**src/rtl/module_pipelined_cla_subtractor.sv**
```systemverilog
// Pipelined carry-look-ahead subtractor: diff = a - b - borrow_in, one CLA slice per pipe stage.
// Optional signed overflow flag enabled by defining OVERFLOW_FLAG_EN.
module module_pipelined_cla_subtractor #(
    parameter int CLA_WIDTH = 16,
    parameter int STAGES    = 2
) (
    input  logic                 clk_i,
    input  logic                 rst_n_i,
    input  logic                 valid_i,
    output logic                 ready_o,
    input  logic [CLA_WIDTH-1:0] a_i,
    input  logic [CLA_WIDTH-1:0] b_i,
    input  logic                 borrow_i,
    output logic                 valid_o,
    input  logic                 ready_i,
    output logic [CLA_WIDTH-1:0] diff_o,
    output logic                 borrow_o
`ifdef OVERFLOW_FLAG_EN
    ,
    output logic                 overflow_o
`endif
);
    localparam int W   = CLA_WIDTH / STAGES;
    localparam int MSB = CLA_WIDTH - 1;

    if (CLA_WIDTH % STAGES != 0) begin : g_bad_split
        $error("CLA_WIDTH must be a multiple of STAGES");
    end

    // Pure look-ahead slice: every carry is a sum of generate/propagate products, no ripple.
    function automatic logic [W:0] cla_slice(input logic [W-1:0] x, input logic [W-1:0] y,
                                             input logic cin);
        logic [W-1:0] g;
        logic [W-1:0] p;
        logic [W:0]   c;
        logic         term;
        g    = x & y;
        p    = x ^ y;
        c    = '0;
        c[0] = cin;
        for (int i = 0; i < W; i++) begin
            term = cin;
            for (int j = 0; j <= i; j++) term = term & p[j];
            c[i+1] = term;
            for (int j = 0; j <= i; j++) begin
                term = g[j];
                for (int m = j + 1; m <= i; m++) term = term & p[m];
                c[i+1] = c[i+1] | term;
            end
        end
        return {c[W], p ^ c[W-1:0]};
    endfunction

    logic                 adv;
    logic [STAGES-1:0]    vld_q, vld_d;
    logic [STAGES-1:0]    cy_q, cy_d;
    logic [CLA_WIDTH-1:0] diff_q [STAGES];
    logic [CLA_WIDTH-1:0] diff_d [STAGES];
    logic [CLA_WIDTH-1:0] a_q    [STAGES];
    logic [CLA_WIDTH-1:0] a_d    [STAGES];
    logic [CLA_WIDTH-1:0] bn_q   [STAGES];
    logic [CLA_WIDTH-1:0] bn_d   [STAGES];
    logic [W:0]           sl     [STAGES];

    // A single advance enable freezes every stage while the output is held.
    assign adv     = !(vld_q[STAGES-1] && !ready_i);
    assign ready_o = adv;

    always_comb begin
        // Stage 0: low slice straight from the ports; b is inverted once and skewed inverted.
        a_d[0]             = a_i;
        bn_d[0]            = ~b_i;
        vld_d[0]           = valid_i;
        sl[0]              = cla_slice(a_i[W-1:0], ~b_i[W-1:0], ~borrow_i);
        diff_d[0]          = '0;
        diff_d[0][W-1:0]   = sl[0][W-1:0];
        cy_d[0]            = sl[0][W];
        // Stage k: slice k on the registered carry and skewed operands of stage k-1.
        for (int k = 1; k < STAGES; k++) begin
            a_d[k]             = a_q[k-1];
            bn_d[k]            = bn_q[k-1];
            vld_d[k]           = vld_q[k-1];
            sl[k]              = cla_slice(a_q[k-1][k*W +: W], bn_q[k-1][k*W +: W], cy_q[k-1]);
            diff_d[k]          = diff_q[k-1];
            diff_d[k][k*W +: W] = sl[k][W-1:0];
            cy_d[k]            = sl[k][W];
        end
    end

    // A carry of 1 means "no borrow", so carries reset high to give borrow_o=0.
    always_ff @(posedge clk_i or negedge rst_n_i) begin
        if (!rst_n_i) begin
            vld_q <= '0;
            cy_q  <= '1;
            for (int k = 0; k < STAGES; k++) diff_q[k] <= '0;
        end else if (adv) begin
            vld_q <= vld_d;
            cy_q  <= cy_d;
            for (int k = 0; k < STAGES; k++) diff_q[k] <= diff_d[k];
        end
    end

    always_ff @(posedge clk_i) begin
        if (adv) begin
            for (int k = 0; k < STAGES; k++) begin
                a_q[k]  <= a_d[k];
                bn_q[k] <= bn_d[k];
            end
        end
    end

    assign valid_o  = vld_q[STAGES-1];
    assign diff_o   = diff_q[STAGES-1];
    assign borrow_o = ~cy_q[STAGES-1];

`ifdef OVERFLOW_FLAG_EN
    logic ovf_d, ovf_q;

    // Operand signs differ (a vs. non-inverted b) and the result sign left a's sign.
    assign ovf_d = (a_d[STAGES-1][MSB] == bn_d[STAGES-1][MSB]) &&
                   (diff_d[STAGES-1][MSB] != a_d[STAGES-1][MSB]);

    always_ff @(posedge clk_i or negedge rst_n_i) begin
        if (!rst_n_i)  ovf_q <= 1'b0;
        else if (adv)  ovf_q <= ovf_d;
    end

    assign overflow_o = ovf_q;
`endif

endmodule

```
**config.mk**
```make
export PLATFORM = asap7
export DESIGN_NAME = module_pipelined_cla_subtractor
export DESIGN_NICKNAME = d
export VERILOG_FILES = /design/src/rtl/module_pipelined_cla_subtractor.sv
export SDC_FILE = /design/constraint.sdc
export NUM_CORES = 1
export LEC_CHECK = 0
export ABC_AREA = 1
export BUFFER_PORTS_ARGS = -buffer_cell BUFx3_ASAP7_75t_R
export CAP_MARGIN = 5
export CORE_UTILIZATION = 36
export CORNER = TC
export CTS_BUF_LIST = BUFx8_ASAP7_75t_R
export DETAILED_ROUTE_END_ITERATION = 6
export GPL_ROUTABILITY_DRIVEN = 0
export PLACE_DENSITY_LB_ADDON = 0.1
export SLEW_MARGIN = 10
export SYNTH_ARGS = -nofsm -noshare
export SYNTH_HDL_FRONTEND = slang
export SYNTH_SLANG_ARGS = --single-unit
```
**constraint.sdc**
```tcl
# times in ps, capacitances in fF
create_clock -name clk_i -period 1218 [get_ports clk_i]
set_clock_uncertainty 15 [all_clocks]
set_input_delay 60.9 -clock clk_i [delete_from_list [all_inputs] [get_ports clk_i]]
set_output_delay 60.9 -clock clk_i [all_outputs]
set_load 2 [all_outputs]
```
==> results of run 1 <==
worst max-delay path, stage by stage, from the launching register on:
cell         delay, ps
DFFASRHQNx1         64
INVx1               18
FAx1                24
INVx1               18
FAx1                23
INVx1               18
FAx1                22
INVx1               17
FAx1                23
INVx1               17
FAx1                23
INVx1               17
FAx1                23
INVx1               17
FAx1                25
INVx1               18
FAx1                40
INVx1               16
OAI21x1             13
NAND2x1             19
flip-flops by register name, indices dropped and copies added, names as in the netlist:
register and count:
diff_o 16, a_q 8, cy_q 2, diff_d 8, vld_q 2, bn_q 8
synthesized netlist by cell type:
cell type | number | share of area
DFFHQNx1 | 16 | 0.13
NAND2x1 | 52 | 0.13
OAI21x1 | 60 | 0.20
FAx1 | 16 | 0.092
INVx1 | 83 | 0.10
DFFASRHQNx1 | 28 | 0.30
BUFx2 | 8 | 0.016
NAND2x2 | 1 | 0.0041
BUFx12f | 1 | 0.0074
BUFx6f | 1 | 0.0041
BUFx4f | 3 | 0.0099
TIEHIx1 | 1 | 0.0012
INVx5 | 1 | 0.0029
NOR2x2 | 1 | 0.0041
cell type report:
class | count | area (µm²) | share of cell area
clock buffer | 5 | 0.875 | 0.0202
tap | 72 | 2.10 | 0.0484
clock inverter | 3 | 0.190 | 0.00437
multi-input combinational | 130 | 15.1 | 0.348
inverter | 84 | 3.73 | 0.0860
tie | 28 | 1.22 | 0.0282
sequential | 44 | 15.3 | 0.352
timing repair buffer | 56 | 4.90 | 0.113
stage by stage:
stage | hold WS (ps) | utilization
finish | 5.70 | 0.452
global route | 7.06 | 0.452
CTS | 8.39 | 0.452
detailed placement | 36.7 | 0.441
global placement | 36.3 | 0.441
floorplan | 19.2 | -
logic make-up after synthesis:
kind of cell               count (synthesis)
buffers and inverters                     97
AOI/OAI and AO/OA                         60
and+or+nand+nor                           54
DFF                                       44
adders and majority gates                 16
other                                      1
metal layers:
metal  track usage  vias to the layer above  part of all wire
M1               -                      871                 -
M2           0.127                     1119              0.42
M3          0.0998                       93              0.44
M4          0.0253                       28             0.096
M5          0.0197                        0             0.051
M6               0                        0                 0
M7               0                        -                 0
final timing paths:
path                                           start                endpoint  slack [ps]
worst max-delay path             cy_q[0]$_DFFE_PN1N_  diff_o[15]$_DFFE_PN0N_         730
worst min-delay path                         rst_n_i  diff_o[13]$_DFFE_PN0N_           6
worst max register to register   cy_q[0]$_DFFE_PN1N_  diff_o[15]$_DFFE_PN0N_         730
worst min register to register  a_q[0][13]$_DFFE_PN_    a_q[0][13]$_DFFE_PN_          36
max in group asynchronous                    rst_n_i     cy_q[0]$_DFFE_PN1N_        1130
min in group clk_i                           a_i[11]    a_q[0][11]$_DFFE_PN_          10
power breakdown:
group          internal (mW)  switching (mW)
Combinational         0.0244          0.0363
Clock                 0.0148          0.0145
Sequential            0.0542         0.00463
==> out/qor.csv, run 1 <==
stage,metric,value,unit
status,status,finished clean,
finish,design_area,43.4,µm²
worst_setup_path,reg2regPathDepth,19,
clock_network,cts_buffers,5,
yosys,postSynthCellCount,272,
worst_setup_path,end_kind,flip-flop,
floorplan,die_area,142,µm²
worst_setup_path,critical_path_arrival,503,ps
floorplan,die_w,11.9,µm
global_routing,grt_util_all_layers,0.0549,
detailed_routing,wire_per_inst,1.35,µm
sta,hold_viol,0,
detailed_routing,wl_m4,55,µm
global_routing,grt_pass1_vias,2214,
floorplan,die_h,11.9,µm
detailed_routing,drc,0,
detailed_routing,firstDrtPassIters,2,
yosys,ys_seq_area_frac,0.430,
sta,fin_crit,488,ps
yosys,synth_area,35.5,µm²
yosys,synth_fa_ha_area_frac,0.0920,
sta,tightestPinTransition,179,ps
sta,fmax,2.05,GHz
yosys,synth-xor-area-share,0,
yosys,yosys_warnings,1,
detailed_routing,m3WireLength,249,µm
worst_setup_path,crit_required,1233,ps
power_and_ir_drop,p_per_area,3430,mW/mm²
yosys,yosys.area_share.simple,0.136,
detailed_routing,viasPerCell,5.00,
sta,slew_headroom,0.442,
clock_network,ctsHoldBuffers,0,
detailed_routing,ant_nets,0,
clock_network,clock_path_buffers,2,
power_and_ir_drop,power_leakage,26.6,nW
floorplan,rows,36,
place,dp_hpwl,421,µm
power_and_ir_drop,irDropWorstVdd,0.000950,V
finish,area_delta_synth_final,22.3,%
sta,fin_tns_setup,0,ps
finish,layout_common_cells,"84 x INVx1, 60 x OAI21x1, 56 x BUFx3",
yosys,synth_comb_area_leader,compound AO/OA/AOI/OAI gates,
yosys,synth_seq_cells,44,
worst_setup_path,crit_fanout,2,
detailed_routing,totalWireLength,570,µm
clock_network,cts_tree,built,
clock_network,post_cts_resized,0,
clock_network,insertion_delay,48,ps
clock_network,cts.sinks,44,
global_routing,grt_max_degree,45,
worst_setup_path,worstSetupStartpointType,flip-flop,
sta,drv_slew,0,
finish,final_nets,402,
clock_network,htree_levels,2,
place,pre_cts_ws,720,ps
place,placed_cells,414,
yosys,synth_compound_area_frac,0.197,
clock_network,clockRootBuffer,BUFx8,
sta,rsz0062_at_grt,false,
hold_path,hold_class,in2async,
finish,final_common_cell,INVx1,
power_and_ir_drop,p_total,149,µW
sta,post-route-period-util,0.400,
global_routing,grt_pass1_wl,996,µm
worst_setup_path,crit_type,reg2reg,
sta,setup_ws,730,ps
finish,fin_cells,422,
clock_network,clk_pin_slew,16,ps
floorplan,io_pins,56,
clock_network,post-cts-setup-buffers,0,
detailed_routing,wl_m2,237,µm
place,placed_cell_area,42.3,µm²
yosys,syn_avg_cell_area,0.131,µm²
job,cap_violations,0,
floorplan,start_util,0.370,
detailed_routing,drtIter0Drc,46,
global_routing,grt_overflow,0,
yosys,yosysUniqueCellTypes,14,
detailed_routing,vias,2111,
finish,diodes,0,
finish,nFillCells,572,
place,portBuffers,55,
floorplan,core_area,96.1,µm²
sta,final-setup-viol-count,0,
finish,drive_gt1_frac,0.189,
Power figures use the tool's default switching activity.
==> run 2: changes to the inputs <==
clock period = 420 ps   (was 1218 ps; I/O delays follow)
==> run 2 against run 1 <==
Effect of this change: the run now ends with negative setup slack unresolved; power grew to 3.0 times the previous value; global-route usage grew 0.47 points; fmax up 2.8%; cell area up 9.1%; die area unchanged; clock power rose to 2.9 times the previous value; non-clock buffer count grew 52; sequential power grew to 2.9 times the previous value; highest routed layer unchanged.
==> out/qor.csv, run 2 (synthesis results as in run 1) <==
stage,metric,value,unit,change
worst_setup_path,r2r_end,diff_o[15]$_DFFE_PN0N_,,
worst_setup_path,reg2regPathDepth,19,,unchanged
detailed_routing,ant_nets,0,,unchanged
power_and_ir_drop,pwr-share-clk,0.192,,-0.005
finish,final_common_cell,INVx1,,
floorplan,rows,36,,unchanged
finish,diodes,0,,unchanged
hold_path,hold-path-endpoint,diff_d[3]$_DFFE_PN0N_,,
power_and_ir_drop,power_leakage,30.5,nW,+15%
clock_network,cts_tree,built,,
power_and_ir_drop,seqPwrFrac,0.384,,-0.011
sta,hold_ws,1.54,ps,-4.16 ps
detailed_routing,firstDrtPassIters,2,,unchanged
global_routing,grt_max_degree,45,,unchanged
hold_path,worstHoldStart,a_i[3],,
floorplan,die_w,11.9,µm,unchanged
job,cap_violations,0,,unchanged
worst_setup_path,worstSetupStartpointType,flip-flop,,
sta,fin_tns_setup,-86.6,ps,-86.6 ps
detailed_routing,drtIter0Drc,58,,+26%
worst_setup_path,crit_required,435,ps,-799 ps
place,dp_hpwl,439,µm,+4.2%
global_routing,grt_overflow,0,,unchanged
worst_setup_path,r2r_start,cy_q[0]$_DFFE_PN1N_,,
clock_network,clock_path_buffers,2,,unchanged
place,portBuffers,55,,unchanged
sta,rsz0062_at_grt,true,,
hold_path,min_path_cells,5,,
sta,tightestPinTransition,180,ps,+1.86 ps
sta,setup_ws,-54.6,ps,-785 ps
floorplan,io_pins,56,,unchanged
power_and_ir_drop,switching_share,0.370,,-0.00271
sta,drv_slew,0,,unchanged
hold_path,hold_class,in2reg,,
worst_setup_path,crit_chain,"INVx2, FAx1, INVx1, FAx1, INVx1, FAx1, INVx1, FAx1, INVx1, FAx1, INVx1, FAx1, INVx1, FAx1, INVx1, FAx1, INVx1, OAI21x1, NAND2x1",,
status,violations,negative setup slack,,
detailed_routing,vias,2382,,+13%
power_and_ir_drop,p_total,444,µW,+200%
sta,slew_headroom,0.436,,-0.00582
power_and_ir_drop,switching_power,164,µW,+200%
sta,final-setup-viol-count,3,,+3
worst_setup_path,reg2reg_slack,-55,ps,-785 ps
detailed_routing,viasPerCell,5.03,,+0.46%
clock_network,insertion_delay,49,ps,about the same
clock_network,htree_levels,2,,unchanged
clock_network,clockRootBuffer,BUFx8,,
place,pre_cts_ws,-65.3,ps,-785 ps
worst_setup_path,slowest_stage,DFFASRHQNx1,,
sta,fin_crit,475,ps,-13.2 ps
finish,area_delta_synth_final,33.3,%,
finish,nFillCells,566,,-1.0%
sta,hold_viol,0,,unchanged
floorplan,core_area,96.1,µm²,unchanged
floorplan,die_h,11.9,µm,unchanged
detailed_routing,wire_per_inst,1.27,µm,-5.7%
clock_network,cts.sinks,44,,unchanged
detailed_routing,totalWireLength,604,µm,+6.0%
status,status,"complete, but fails checks",,
floorplan,die_area,142,µm²,unchanged
finish,drive_gt1_frac,0.296,,+0.107
finish,final_nets,454,,+13%
sta,fmax,2.11,GHz,+2.8%
worst_setup_path,slowest_delay,63,ps,about the same
floorplan,start_util,0.370,,unchanged
worst_setup_path,crit_fanout,2,,unchanged
power_and_ir_drop,p_per_area,9370,mW/mm²,+170%
clock_network,cts_buffers,5,,unchanged
power_and_ir_drop,p_comb_frac,0.423,,+0.015
finish,layout_common_cells,"83 x INVx1, 65 x BUFx3, 60 x OAI21x1",,
worst_setup_path,crit_type,reg2reg,,
global_routing,grt_pass1_wl,1090,µm,+9.6%
global_routing,grt_util_all_layers,0.0596,,+0.00467
global_routing,grt_pass1_vias,2513,,+14%
finish,largest_reg_flops,16,,unchanged
sta,post-route-period-util,1.13,,+0.730
detailed_routing,drc,0,,unchanged
clock_network,clk_pin_slew,16,ps,about the same
power_and_ir_drop,internal_power,279,µW,+200%
power_and_ir_drop,irDropWorstVdd,0.00247,V,+160%
worst_setup_path,critical_path_arrival,489,ps,-14 ps
worst_setup_path,end_kind,flip-flop,,
-- run 2: cell types whose count changed in the layout (fill, tap and decap cells not counted), sizes merged --
cell	change
BUF	+52
-- run 2: cell type report --
type                    instances  area [µm²]  share of cell area
clock inverters                 3       0.190             0.00400
well taps                      72        2.10              0.0443
clock buffers                   5       0.875              0.0185
multi-input cells             130        15.1               0.319
flip-flops and latches         44        15.3               0.323
repair buffers                108        8.82               0.186
inverters                      84        3.75              0.0791
tie cells                      28        1.22              0.0259
-- run 2: what timing repair did --
item | 4_1_cts | 5_1_grt
hold buffers | 43 | 0
setup buffers | 1 | 2
pin swaps | 1 | 2
hold endpoints to repair | 53 | 0
gates resized for setup | 0 | 1
endpoints found under the setup margin | 3 | 4
-- run 2: power by group through the flow --
stage          logic (mW)  clock network, mW  registers [mW]
3_3_place_gp        0.181                  0           0.174
2_1_floorplan       0.135                  0           0.173
3_5_place_dp        0.182                  0           0.174
4_1_cts             0.190             0.0870           0.171
6_report            0.188             0.0853           0.170
5_1_grt             0.201             0.0902           0.172
-- run 2: worst max-delay path by stage --
stage	start	endpoint	slack (ps)	depth (start not counted)
global route	cy_q[0]$_DFFE_PN1N_	diff_o[15]$_DFFE_PN0N_	-91	19
floorplan	cy_q[0]$_DFFE_PN1N_	diff_o[15]$_DFFE_PN0N_	-40	19
global placement	cy_q[0]$_DFFE_PN1N_	diff_o[15]$_DFFE_PN0N_	-55	19
finish	cy_q[0]$_DFFE_PN1N_	diff_o[15]$_DFFE_PN0N_	-55	19
detailed placement	cy_q[0]$_DFFE_PN1N_	diff_o[15]$_DFFE_PN0N_	-65	19
CTS	cy_q[0]$_DFFE_PN1N_	diff_o[15]$_DFFE_PN0N_	-58	19
-- run 2: metal layers --
metal	global-route usage	wire (µm)	up-vias
M7	0	0	-
M6	0	0	0
M5	0.0208	31	0
M4	0.0230	46	28
M3	0.113	270	92
M2	0.137	256	1285
M1	-	-	977
-- run 2: stage by stage --
step / instance area [µm²] / util / instances
6_report: 47.3 / 0.493 / 474
5_1_grt: 47.3 / 0.493 / 474
4_1_cts: 47.2 / 0.491 / 472
3_5_place_dp: 42.9 / 0.446 / 420
3_3_place_gp: 42.9 / 0.446 / 420
2_1_floorplan: 36.7 / - / 299
-- run 2: critical path: cells and delay by family (launching register included) --
family,cells,cell delay (ps)
adder cells (fa/ha/maj),8,198
buffers and inverters,9,150
flip-flops,1,63
AND/OR/NAND/NOR,1,16
AO/OA/AOI/OAI,1,14
